[config.mk]
export PLATFORM = ihp-sg13g2
export DESIGN_NAME = dms_pfd_cp
export DESIGN_NICKNAME = d
export VERILOG_FILES = /design/src/rtl/dms_pkg.sv /design/src/rtl/dms_edge_sync.sv /design/src/rtl/dms_pfd_cp.sv
export SDC_FILE = /design/constraint.sdc
export NUM_CORES = 1
export LEC_CHECK = 0
export BUFFER_PORTS_ARGS = -buffer_cell sg13g2_buf_2
export CAP_MARGIN = 30
export CORE_MARGIN = 20
export CORE_UTILIZATION = 39
export DETAILED_ROUTE_END_ITERATION = 16
export HOLD_SLACK_MARGIN = 0.12
export PLACE_DENSITY = 0.78
export SKIP_LAST_GASP = 1
export SYNTH_ARGS = -nofsm -noshare
export SYNTH_HDL_FRONTEND = slang
export SYNTH_SLANG_ARGS = --single-unit
[constraint.sdc]
create_clock -name clk -period 0.9 [get_ports clk]
set_input_delay 0.09 -clock clk [delete_from_list [all_inputs] [get_ports clk]]
set_output_delay 0.09 -clock clk [all_outputs]
set_load 0.1 [all_outputs]
[src/rtl/dms_pkg.sv]
// Shared types and constants for the dms PLL blocks.
// EEnet nodes are carried as IEEE-754 double bit patterns (V, I, R) so the
// node stays a plain synthesizable vector while still converting losslessly
// to real values with $bitstoreal in analogue-aware models.
package dms_pkg;

  typedef enum logic [1:0] {
    PFD_IDLE,
    PFD_UP,
    PFD_DN,
    PFD_BOTH
  } pfd_state_t;

  // Default charge-pump current magnitude in amperes.
  localparam real ICP_DEFAULT = 50e-6;

  typedef struct packed {
    logic [63:0] V;
    logic [63:0] I;
    logic [63:0] R;
  } eenet_t;

  // The bit pattern of +0.0 is all zeros, so the zero-current node is all zeros.
  localparam eenet_t EE_ZERO_I = '{V: 64'd0, I: 64'd0, R: 64'd0};

endpackage

[src/rtl/dms_edge_sync.sv]
// Two-flop synchroniser plus a history flop for one asynchronous input.
// rise is high for exactly one clk cycle per synchronised rising edge.
module dms_edge_sync (
  input  logic clk,
  input  logic rst,
  input  logic async_in,
  output logic rise
);

  logic s1;
  logic s2;
  logic s3;

  // Metastability chain followed by the previous-value flop used for edge detection.
  always_ff @(posedge clk) begin
    if (rst) begin
      s1 <= 1'b0;
      s2 <= 1'b0;
      s3 <= 1'b0;
    end else begin
      s1 <= async_in;
      s2 <= s1;
      s3 <= s2;
    end
  end

  assign rise = s2 & ~s3;

endmodule

[src/rtl/dms_pfd_cp.sv]
// Sampled phase-frequency detector with charge pump driving loop-filter node P.
// Reports signed phase error in clk cycles (+ve = ref leads) with a one-cycle strobe.
// Optional lock detector enabled by defining DMS_PFD_LOCKDET_EN; otherwise lock is 0.
module dms_pfd_cp
  import dms_pkg::*;
#(
  parameter real ICP       = ICP_DEFAULT,
  parameter int  MIN_PULSE = 2,
  parameter int  CNT_W     = 8,
  parameter int  LOCK_TOL  = 2,
  parameter int  LOCK_CNT  = 16
) (
  input  logic               clk,
  input  logic               rst,
  input  logic               ref_in,
  input  logic               fb_in,
  output logic               up,
  output logic               dn,
  output logic signed [CNT_W:0] err,
  output logic               err_vld,
  output logic               lock,
  output eenet_t             P
);

  localparam int HOLD_W = (MIN_PULSE > 1) ? $clog2(MIN_PULSE) : 1;
  localparam logic [HOLD_W-1:0] HOLD_LAST = HOLD_W'(MIN_PULSE - 1);

  // Negative current is the positive pattern with the sign bit flipped.
  localparam logic [63:0] ICP_BITS = $realtobits(ICP);
  localparam eenet_t EE_POS_I = '{V: 64'd0, I: ICP_BITS, R: 64'd0};
  localparam eenet_t EE_NEG_I = '{V: 64'd0, I: {~ICP_BITS[63], ICP_BITS[62:0]}, R: 64'd0};

  logic ref_rise;
  logic fb_rise;

  pfd_state_t state;
  pfd_state_t state_nxt;
  logic [CNT_W-1:0]  cnt;
  logic [CNT_W-1:0]  cnt_nxt;
  logic [CNT_W-1:0]  cnt_inc;
  logic [HOLD_W-1:0] hold;
  logic [HOLD_W-1:0] hold_nxt;
  logic signed [CNT_W:0] err_nxt;
  logic err_vld_nxt;

  dms_edge_sync u_ref_sync (
    .clk      (clk),
    .rst      (rst),
    .async_in (ref_in),
    .rise     (ref_rise)
  );

  dms_edge_sync u_fb_sync (
    .clk      (clk),
    .rst      (rst),
    .async_in (fb_in),
    .rise     (fb_rise)
  );

  // The error value includes the cycle in which the closing edge lands.
  assign cnt_inc = (&cnt) ? cnt : cnt + 1'b1;

  // FSM and measurement state registers.
  always_ff @(posedge clk) begin
    if (rst) begin
      state   <= PFD_IDLE;
      cnt     <= '0;
      hold    <= '0;
      err     <= '0;
      err_vld <= 1'b0;
    end else begin
      state   <= state_nxt;
      cnt     <= cnt_nxt;
      hold    <= hold_nxt;
      err     <= err_nxt;
      err_vld <= err_vld_nxt;
    end
  end

  // Next-state logic: edges in BOTH are dropped, same-side repeat edges are ignored.
  always_comb begin
    state_nxt   = state;
    cnt_nxt     = cnt;
    hold_nxt    = hold;
    err_nxt     = err;
    err_vld_nxt = 1'b0;
    case (state)
      PFD_IDLE: begin
        if (ref_rise && fb_rise) begin
          state_nxt   = PFD_BOTH;
          hold_nxt    = '0;
          err_nxt     = '0;
          err_vld_nxt = 1'b1;
        end else if (ref_rise) begin
          state_nxt = PFD_UP;
          cnt_nxt   = '0;
        end else if (fb_rise) begin
          state_nxt = PFD_DN;
          cnt_nxt   = '0;
        end
      end
      PFD_UP: begin
        if (fb_rise) begin
          state_nxt   = PFD_BOTH;
          hold_nxt    = '0;
          err_nxt     = $signed({1'b0, cnt_inc});
          err_vld_nxt = 1'b1;
        end else begin
          cnt_nxt = cnt_inc;
        end
      end
      PFD_DN: begin
        if (ref_rise) begin
          state_nxt   = PFD_BOTH;
          hold_nxt    = '0;
          err_nxt     = -$signed({1'b0, cnt_inc});
          err_vld_nxt = 1'b1;
        end else begin
          cnt_nxt = cnt_inc;
        end
      end
      PFD_BOTH: begin
        if (hold == HOLD_LAST) begin
          state_nxt = PFD_IDLE;
        end else begin
          hold_nxt = hold + 1'b1;
        end
      end
      default: begin
        state_nxt = PFD_IDLE;
      end
    endcase
  end

  // Registered pump controls, one cycle behind the FSM state.
  always_ff @(posedge clk) begin
    if (rst) begin
      up <= 1'b0;
      dn <= 1'b0;
    end else begin
      up <= (state == PFD_UP) || (state == PFD_BOTH);
      dn <= (state == PFD_DN) || (state == PFD_BOTH);
    end
  end

  // Charge-pump current onto P; overlapping up/dn cancel to zero.
  always_ff @(posedge clk) begin
    if (rst) begin
      P <= EE_ZERO_I;
    end else begin
      case ({up, dn})
        2'b10:   P <= EE_POS_I;
        2'b01:   P <= EE_NEG_I;
        default: P <= EE_ZERO_I;
      endcase
    end
  end

`ifdef DMS_PFD_LOCKDET_EN
  localparam int LC_W = $clog2(LOCK_CNT + 1);

  logic [LC_W-1:0]  lock_cnt;
  logic [CNT_W:0]   err_mag;

  assign err_mag = err[CNT_W] ? -err : err;

  // Count consecutive in-tolerance comparisons; any out-of-tolerance one restarts.
  always_ff @(posedge clk) begin
    if (rst) begin
      lock_cnt <= '0;
    end else if (err_vld) begin
      if (err_mag <= (CNT_W+1)'(LOCK_TOL)) begin
        if (lock_cnt != LC_W'(LOCK_CNT)) begin
          lock_cnt <= lock_cnt + 1'b1;
        end
      end else begin
        lock_cnt <= '0;
      end
    end
  end

  assign lock = (lock_cnt == LC_W'(LOCK_CNT));
`else
  logic lock_cfg_unused;

  assign lock_cfg_unused = (LOCK_TOL + LOCK_CNT) != 0;
  assign lock = 1'b0;
`endif

endmodule
==> flow_summary_export.csv, run 1 <==
group,metric,value,unit
timing,grt_setup_unrepaired,"yes",
route,route.detailed.drc,0,
synth,synth_seq_area_share,33.5,%
place,dpl.cell_count,484,
cts,clockBufferDepth,2,
global_routing,grt_overflow_total,0,
place,io_buffers,48,
synth,syn_area,0.00453,mm^2
route,vias,2191,
worst_setup_path,worst-setup-path-type,"reg2reg",
flow_run,cap_violations,0,
floorplanning,rows,27,
power,leakage,334,nW
floorplanning,die_w,148,um
global_routing,antenna_found_initial,0,
cts,htree_levels,3,
cts,cts_made_buffers,9,
cells_and_area,final_cell_mix,"160 x tielo, 60 x buf_1, 32 x buf_2, 31 x tiehi, 25 x o21ai_1",
power,pwr_density_cell,704,mW/mm^2
global_routing,grt_pass1_vias,2144,
floorplanning,die_area,0.0218,mm^2
route,via_per_inst,4.24,
worst_setup_path,path_delay_family,"compound AO/OA/AOI/OAI gates",
route,drtAntennaViolNets,0,
worst_setup_path,crit_fanout,7,
cts,cts_root_buffer,"buf_4",
timing,drv_fanout,0,
worst_setup_path,cp-start-kind,"flip-flop",
timing,drv_slew,0,
worst_setup_path,cp_common_cell,"buf_1",
synth,ys.flop_type,"dfrbpq_1",
timing,timing.final.ws_setup,-0.124,ns
timing,fmax,976,MHz
cts,cts_tree,"done",
global_routing,grt_pass1_wl,16400,um
cts,path_clk_slew,0.04,ns
timing,skew,0.00505,ns
cells_and_area,mostFrequentLayoutCell,"tielo",
cells_and_area,drive_gt1_share,21.5,%
cells_and_area,diodes,0,
global_routing,grt_max_degree,9,
worst_setup_path,cp-end-kind,"flip-flop",
place,place_hpwl,9720,um
floorplanning,tapCellCount,0,
route,first_iter_violations,95,
cells_and_area,instances_no_fill,517,
cells_and_area,final_core_util,61.1,%
floorplanning,start_util,41.3,%
cells_and_area,syn2layout_area_growth,48.1,%
worst_setup_path,critical_path_required,1.01,ns
synth,synth_seq_cells,31,
timing,hold_viol,0,
floorplanning,ios,209,
outcome,outcome,"finished, violations left",
timing,post-route-period-util,114,%
synth,syn_inst,389,
worst_setup_path,worstPathArrival,1.14,ns
floorplanning,die_h,148,um
cts,cts.sinks,31,
worst_setup_path,critPathSlowestCell,"dfrbpq_2",
synth,yosys_warnings,1,
cells_and_area,num-nets-final,517,
timing,period_minus_slack,1.02,ns
floorplanning,core,0.0110,mm^2
min_path,hp-class,"in2reg",
worst_setup_path,path_cells,"buf_1 > inv_1 > a221oi_1 > buf_4 > buf_1 > o21ai_1 > a21o_1",
synth,synth.distinct_cells,34,
outcome,violations,"negative setup slack",
timing,slew_headroom,90.7,%
cts,worstSkewPairLatency,0.23,ns
power,finalPower,4.73,mW
synth,syn_area_per_cell,11.6,um^2
global_routing,track_usage,7.04,%
power,ir_worst_vdd,8.64,mV
place,place_congestion,0.600,
worst_setup_path,critPathBufInv,4,
timing,worst_slew_pin_slew,0.234,ns
worst_setup_path,crit_path_max_incr_delay,0.20,ns
route,firstDrtPassIters,4,
place,dp_slack,-0.133,ns
route,routedWlPerCell,25.2,um
route,wirelength,13000,um
timing,setup_viol,17,
[timing repair]
action | 4_1_cts | 5_1_grt
endpoints found under the setup margin | 42 | 45
hold buffers | 2 | 0
pin swaps | 13 | 19
endpoints found under the hold margin | 2 | 0
setup buffers | 9 | 8
gates resized for setup | 65 | 50
[layout make-up]
| cell class | count | area (um^2) |
|---|---|---|
| Tie cell | 191 | 1390 |
| Multi-Input combinational cell | 128 | 1360 |
| Inverter | 22 | 123 |
| Sequential cell | 31 | 1530 |
| Clock inverter | 1 | 5.44 |
| Clock buffer | 14 | 167 |
| Timing Repair Buffer | 130 | 2140 |
| Fill cell | 531 | 4260 |
[logic make-up (layout without fill, tap and decap cells)]
family,count (synthesis),in the layout,share of synthesized area (%)
buffers and inverters,228,167,37.7
other,2,191,0.320
AO/OA/AOI/OAI,51,51,12.3
XOR/XNOR,3,3,0.961
AND/OR/NAND/NOR,74,74,15.2
flip-flops,31,31,33.5
[path summary, 6_finish.rpt]
path / start / end / slack (ns) / cells past startpoint
min: rst / dn / 0.21 / 3
max: u_fb_sync.s3 / cnt[1] / -0.12 / 7
max reg2reg: u_fb_sync.s3 / cnt[1] / -0.12 / 7
min reg2reg: u_ref_sync.s1 / u_ref_sync.s2 / 0.26 / 1
[tightest hold or removal path, cell delays in order]
cell and delay [ns]:
buf_2 0.09, buf_1 0.16, nor2_1 0.05
[power breakdown]
part           switching (mW)  internal [mW]
combinational            1.73          0.290
sequential             0.0161           1.91
clock                   0.347          0.431
total                    2.10           2.63
[state kept, by name, indices dropped and copies added, names as in the netlist]
name,count
u_ref_sync.s1,1
cnt,8
P,2
u_fb_sync.s2,1
dn,1
u_fb_sync.s1,1
state,2
up,1
u_ref_sync.s2,1
hold,1
u_fb_sync.s3,1
u_ref_sync.s3,1
err_vld,1
err,9
[layer usage]
metal	GRT usage (%)	part of all wire, %	wire [um]	up-vias
Metal1	-	-	-	1152
Metal2	17.2	54	6990	979
Metal3	11.5	43	5650	60
Metal4	0.128	2.8	366	0
Metal5	0	0	0	-
[Yosys cell counts, types with 2 or more instances]
cell type	count	area share (%)
o21ai_1	25	5.0
nand2b_1	4	0.80
buf_1	195	31
buf_4	3	0.96
nor2_1	13	2.1
and4_1	2	0.64
dfrbpq_1	31	34
nor2b_1	12	2.4
xor2_1	2	0.64
a22oi_1	4	0.96
buf_2	4	0.80
and2_1	3	0.60
buf_8	4	2.1
nand3_1	8	1.6
a221oi_1	11	3.5
or2_1	3	0.60
nor2b_2	2	0.56
nor4_1	3	0.72
a21o_1	6	1.7
inv_1	22	2.6
nor3_1	7	1.4
a21oi_1	4	0.80
nand2_1	10	1.6
[per-stage QoR]
step	hold WS (ns)	cell area (um^2)	setup TNS, ns
after global placement	0.245	5260	-0.918
after floorplan	0.180	5920	-0.453
after CTS	0.188	5970	-1.84
after detailed placement	0.247	5260	-1.73
after global routing	0.208	6710	-3.27
final	0.206	6710	-1.18
Power figures use the tool's default switching activity.
==> run 2, diff against run 1 <==
Settings changed: ABC_AREA set to 1, CORE_UTILIZATION 39 to 38, PLACE_DENSITY 0.78 to 0.79, SETUP_SLACK_MARGIN set to 0.5.
==> run 2 against run 1 <==
  * The run still ends with negative setup slack unresolved
  * Fmax down 16%
  * Worst setup slack worse by 0.19 ns
  * Final area up 16%
  * Clock-buffer cell count down 2
  * Sequential cell count unchanged
  * Register-to-register slack worse by 0.19 ns
  * Die area down 5.8%
  * Final cell count down 1.9%
  * First-iteration DRC count up 79%
  * Wire length up 16%
  * Critical path type unchanged
  * Critical endpoint is now cnt[2]
  * Largest power group unchanged
==> flow_summary_export.csv, run 2 <==
group,metric,value,unit
route,wirelength,15100,um
power,finalPower,5.28,mW
cells_and_area,post-route-cell-area,0.00780,mm^2
worst_setup_path,critical_path_required,0.98,ns
outcome,violations,"negative setup slack",
floorplanning,die_area,0.0206,mm^2
worst_setup_path,critPathSlowestCell,"dfrbpq_2",
power,leakage,265,nW
cells_and_area,largest_register_ffs,9,
floorplanning,tapCellCount,0,
worst_setup_path,crit_fanout,4,
cells_and_area,largestRegisters,"err x9, cnt x8",
floorplanning,start_util,40.1,%
worst_setup_path,worst_r2r_path_depth,7,
outcome,outcome,"finished, violations left",
timing,timing.final.ws_setup,-0.318,ns
timing,fin_setup_tns,-4.11,ns
route,via_per_inst,4.34,
synth,synth_comb_area_leader,"buffers and inverters",
synth,synthTopCellsByCount,"194 x buf_1, 39 x nand2_1, 31 x dfrbpq_1",
synth,syn_inst,363,
route,first_iter_violations,170,
floorplanning,die_w,143,um
timing,grt_setup_unrepaired,"yes",
synth,yosys.area_share.simple,16.8,%
cts,cts_root_buffer,"buf_4",
cells_and_area,syn2layout_area_growth,92.0,%
timing,worst_slew_pin_slew,0.204,ns
cts,path_clk_slew,0.04,ns
cts,worstSkewPairLatency,0.22,ns
cells_and_area,diodes,0,
cells_and_area,drive_gt1_share,34.7,%
timing,slew_headroom,91.9,%
synth,synth-xor-area-share,1.79,%
synth,synth_compound_area_share,6.25,%
timing,drv_slew,0,
synth,syn_area_per_cell,11.2,um^2
timing,hold_viol,0,
min_path,hold-path-cell-count,2,
floorplanning,rows,26,
route,top_layer_used,"Metal4",
route,vias,2199,
worst_setup_path,worst-setup-path-type,"reg2reg",
global_routing,grt_pass1_wl,17300,um
synth,synth_mux_area_share,0,%
cts,clockBufferDepth,2,
timing,period_minus_slack,1.22,ns
cells_and_area,multi_input_area,0.00119,mm^2
global_routing,grt_overflow_total,0,
power,pwr_density_cell,678,mW/mm^2
place,place_congestion,0.502,
synth,yosysMostFrequentCell,"buf_1",
place,dp_slack,-0.106,ns
worst_setup_path,cp_common_cell,"nand2_1",
timing,fmax,821,MHz
route,drtAntennaViolNets,0,
global_routing,grt_pass1_vias,1985,
synth,synth_top_area_share,37.4,%
global_routing,antenna_found_initial,0,
global_routing,grt_max_degree,9,
place,io_buffers,48,
synth,synth_area_leaders,"dfrbpq_1 37%, buf_1 35%, nand2_1 7.0%",
route,wl_metal4,1150,um
route,firstDrtPassIters,4,
route,wl_metal3,5490,um
synth,synth.distinct_cells,20,
place,place_hpwl,8830,um
synth,synth_seq_cells,31,
floorplanning,core,0.0101,mm^2
cells_and_area,final_cell_mix,"160 x tielo, 53 x buf_16, 47 x buf_1, 31 x tiehi, 20 x nand2_2",
synth,syn_area,0.00406,mm^2
route,routedWlPerCell,29.8,um
cts,htree_levels,3,
cells_and_area,n_fill_cell,362,
floorplanning,die_h,143,um
worst_setup_path,cp-start-kind,"flip-flop",
worst_setup_path,path_cells,"nand3_1 > nor3_2 > nand4_1 > buf_2 > nand2_1 > nand2_1 > a21oi_1",
cells_and_area,final_core_util,76.9,%
place,place_area,0.00494,mm^2
cells_and_area,mostFrequentLayoutCell,"tielo",
worst_setup_path,worstPathArrival,1.30,ns
cells_and_area,regMostFlops,"err",
synth,yosys_warnings,1,
timing,post-route-period-util,135,%
cells_and_area,num-nets-final,509,
worst_setup_path,crit_path_max_incr_delay,0.20,ns
synth,synth_seq_area_share,37.4,%
timing,drv_fanout,0,
power,ir_worst_vdd,5.19,mV
cts,cts_made_buffers,9,
cells_and_area,seq_area,0.00155,mm^2
timing,setup_viol,28,
cts,cts_tree,"done",
flow_run,cap_violations,0,
route,route.detailed.drc,0,
min_path,hp-class,"in2reg",
synth,ys.flop_type,"dfrbpq_1",
worst_setup_path,cp-end-kind,"flip-flop",
synth,synth_largest_area_cell,"dfrbpq_1",
global_routing,track_usage,8.20,%
route,metal2_length,8460,um
cts,cts.sinks,31,
floorplanning,ios,209,
timing,skew,0.00839,ns
## run 2: cell types whose count changed in the layout (fill, tap and decap cells not counted), moves of 12 or more
cell	before	now
buf_1	60	47
buf_2	32	19
buf_16	23	53
o21ai_1	25	8
nand2_2	2	20
inv_1	21	9
## run 2: cell families (layout without fill, tap and decap cells)
kind of cell	Yosys count	after routing
AND/OR/NAND/NOR	84	84
AO/OA/AOI/OAI	28	28
flip-flops	31	31
buffers and inverters	213	168
XOR/XNOR	5	5
other	2	191
## run 2: path summary, 6_finish.rpt
check	from	to	slack [ns]
worst max register to register	cnt[2]	cnt[2]	-0.32
worst min register to register	u_ref_sync.s1	u_ref_sync.s2	0.26
worst max-delay path	cnt[2]	cnt[2]	-0.32
worst min-delay path	ref_in	u_ref_sync.s1	0.02
## run 2: worst max-delay path: cells and delay by family (launching register included)
kind / cells / cell delay (ns)
AOI/OAI and AO/OA: 1 / 0.12
and+or+nand+nor: 5 / 0.59
buffers and inverters: 1 / 0.15
DFF: 1 / 0.20
## run 2: what timing repair did
item / in CTS / in global routing
setup endpoints to repair: 76 / 76
pin swaps: 4 / 22
cloned: 0 / 0
endpoints found under the hold margin: 2 / 2
resized for setup: 174 / 65
setup buffers: 17 / 23
## run 2: layout make-up
| class | count | share of cell area [%] |
|---|---|---|
| timing repair buffer | 137 | 43.2 |
| sequential | 31 | 19.9 |
| tie | 191 | 17.8 |
| multi-input combinational | 117 | 15.3 |
| clock buffer | 12 | 1.95 |
| inverter | 18 | 1.77 |
| clock inverter | 1 | 0.0698 |
## run 2: report_power, final
part | total [mW] | switching, mW | internal, mW
Clock | 0.756 | 0.350 | 0.406
Sequential | 1.96 | 0.0277 | 1.93
Combinational | 2.57 | 1.96 | 0.610
## run 2: per-layer routing
| layer | vias to the layer above | track usage (%) |
|---|---|---|
| Metal1 | 1062 | - |
| Metal2 | 1029 | 23.3 |
| Metal3 | 108 | 10.5 |
| Metal4 | 0 | 0.621 |
| Metal5 | - | 0 |
## run 2: stage by stage
| stage | hold WS, ns | std cells |
|---|---|---|
| floorplan | 0.152 | 552 |
| global placement | 0.243 | 454 |
| detailed placement | 0.248 | 454 |
| CTS | 0.00512 | 484 |
| global route | 0.000119 | 507 |
| finish | 0.0174 | 507 |
==> run 3, diff against run 2 <==
Settings changed: CORE_MARGIN 20 to unset, MAX_ROUTING_LAYER set to Metal4, SKIP_CTS_REPAIR_TIMING set to 1.
==> run 3 against run 2 <==
  * The flow still finishes with violations (negative setup slack)
  * Clock power barely moved
  * Worst hold slack worse by 0.0029 ns
  * Worst setup slack improved by 0.038 ns
  * Sequential cell count stayed put
  * Die area is 6.9% lower
  * Sequential share of layout area up 1.3 points
  * Core utilization is 4.4 points lower
  * Largest cell class unchanged
  * Highest routed layer unchanged
==> flow_summary_export.csv, run 3 (synthesis gave the netlist of run 2 again) <==
group,metric,value,unit
outcome,outcome,"finished, violations left",
outcome,violations,"negative setup slack",
place,io_buffers,48,
min_path,hp-class,"in2reg",
timing,slew_headroom,91.0,%
global_routing,track_usage,8.88,%
worst_setup_path,worst-setup-path-type,"reg2reg",
route,route.detailed.drc,0,
worst_setup_path,critPathSlowestCell,"dfrbpq_2",
timing,setup_viol,30,
worst_setup_path,cp_common_cell,"nand3_1",
cts,cts_tree,"done",
power,clkPwrFrac,14.7,%
place,place_congestion,0.749,
worst_setup_path,reg2reg_slack,-0.28,ns
cts,cts.sinks,31,
global_routing,antenna_found_initial,0,
floorplanning,core,0.0101,mm^2
power,switching_share,44.4,%
timing,skew,0.00632,ns
worst_setup_path,path_cells,"nand3_1 > nor3_2 > nand4_1 > buf_2 > nand2_1 > nand2b_1 > nand3_1",
cts,cts_root_buffer,"buf_4",
cts,htree_levels,3,
timing,hold_viol,0,
cts,path_clk_slew,0.04,ns
worst_setup_path,cp-start-kind,"flip-flop",
timing,drv_slew,0,
route,via_per_inst,4.17,
power,combPwrFrac,47.3,%
floorplanning,rows,26,
place,place_hpwl,8440,um
timing,drv_fanout,0,
floorplanning,die_w,138,um
power,finalPower,5.15,mW
cells_and_area,multi_input_area,0.00117,mm^2
timing,grt_setup_unrepaired,"yes",
power,p_int,2.86,mW
cells_and_area,largestRegisters,"err x9, cnt x8",
cells_and_area,syn2layout_area_growth,80.2,%
worst_setup_path,cp-end-kind,"flip-flop",
route,first_iter_violations,183,
route,firstDrtPassIters,4,
cells_and_area,diodes,0,
route,routedWlPerCell,26.8,um
worst_setup_path,critical_path_required,1.00,ns
route,drtAntennaViolNets,0,
timing,period_minus_slack,1.18,ns
floorplanning,ios,209,
timing,timing.final.ws_setup,-0.280,ns
power,pwr_density_cell,704,mW/mm^2
timing,fmax,847,MHz
timing,post-route-period-util,131,%
global_routing,grt_pass1_vias,1719,
cts,worstSkewPairLatency,0.23,ns
min_path,hp-start,"fb_in",
cells_and_area,drive_gt1_share,31.4,%
cells_and_area,regMostFlops,"err",
cells_and_area,num-nets-final,495,
route,wirelength,13200,um
cells_and_area,largest_register_ffs,9,
worst_setup_path,reg2reg_from,"cnt[1]",
global_routing,grt_max_degree,9,
power,leakage,274,nW
cells_and_area,final_cell_mix,"160 x tielo, 49 x buf_1, 45 x buf_16, 31 x tiehi, 21 x nand2_2",
flow_run,cap_violations,0,
power,ir_worst_vdd,13.1,mV
worst_setup_path,worstPathArrival,1.28,ns
worst_setup_path,crit_fanout,4,
cells_and_area,seq_area,0.00155,mm^2
worst_setup_path,crit_path_max_incr_delay,0.20,ns
min_path,hold_path_end,"u_fb_sync.s1",
cts,clockBufferDepth,2,
floorplanning,tapCellCount,0,
cells_and_area,mostFrequentLayoutCell,"tielo",
cts,cts_made_buffers,9,
worst_setup_path,worst_r2r_path_depth,7,
global_routing,grt_overflow_total,0,
timing,worst_slew_pin_slew,0.226,ns
global_routing,grt_pass1_wl,13100,um
power,power_switching,2.29,mW
floorplanning,start_util,40.2,%
timing,hold-worst-slack,0.0146,ns
route,vias,2059,
worst_setup_path,reg2reg_to,"err[4]",
floorplanning,die_area,0.0192,mm^2
cells_and_area,n_fill_cell,411,
min_path,hold-path-cell-count,2,
floorplanning,die_h,138,um
power,p_seq_share,38.0,%
[run 3: per-stage QoR]
| stage | area [um^2] | utilization (%) | instances | setup TNS (ns) | setup slack (ns) |
|---|---|---|---|---|---|
| after floorplan | 5760 | - | 552 | -4.45 | -0.132 |
| after global placement | 4940 | 48.9 | 452 | -1.25 | -0.103 |
| after detailed placement | 4940 | 48.9 | 452 | -1.63 | -0.125 |
| after CTS | 5100 | 50.6 | 466 | -3.70 | -0.137 |
| after global routing | 7320 | 72.5 | 494 | -6.77 | -0.333 |
| final | 7320 | 72.5 | 494 | -4.52 | -0.280 |
[run 3: worst max-delay path, delay by kind of cell (launching register included)]
family | cells | cell delay (ns)
AND/OR/NAND/NOR | 6 | 0.70
flip-flops | 1 | 0.20
buffers and inverters | 1 | 0.15
[run 3: how the worst max path moves through the flow]
stage	end	cells after the start	start
final	err[4]	7	cnt[1]
after global routing	err[4]	7	cnt[0]
after CTS	cnt[2]	9	u_fb_sync.s2
after detailed placement	cnt[2]	9	u_fb_sync.s2
after global placement	cnt[6]	9	u_fb_sync.s2
after floorplan	P[101]	1	P[125]
[run 3: power groups by stage]
stage / combinational (mW) / sequential (mW) / clock [mW]
after floorplan: 1.87 / 2.04 / 0
after global placement: 1.89 / 1.96 / 0
after detailed placement: 1.90 / 1.97 / 0
after CTS: 1.90 / 1.95 / 0.774
after global routing: 2.50 / 1.96 / 0.837
final: 2.44 / 1.96 / 0.757
[run 3: layer usage]
layer   up-vias  wire, um  global-route usage, %
Metal1     1031         -                      -
Metal2      954      7780                   16.7
Metal3       74      4810                   9.69
Metal4        0       653                      0
Metal5        -         0                      -
[run 3: area by class of cell]
type	instances	share of cell area, %
repair buffers	123	39.9
flip-flops and latches	31	21.2
clock inverters	1	0.0743
clock buffers	13	2.18
tie cells	191	18.9
multi-input cells	117	16.0
inverters	18	1.73
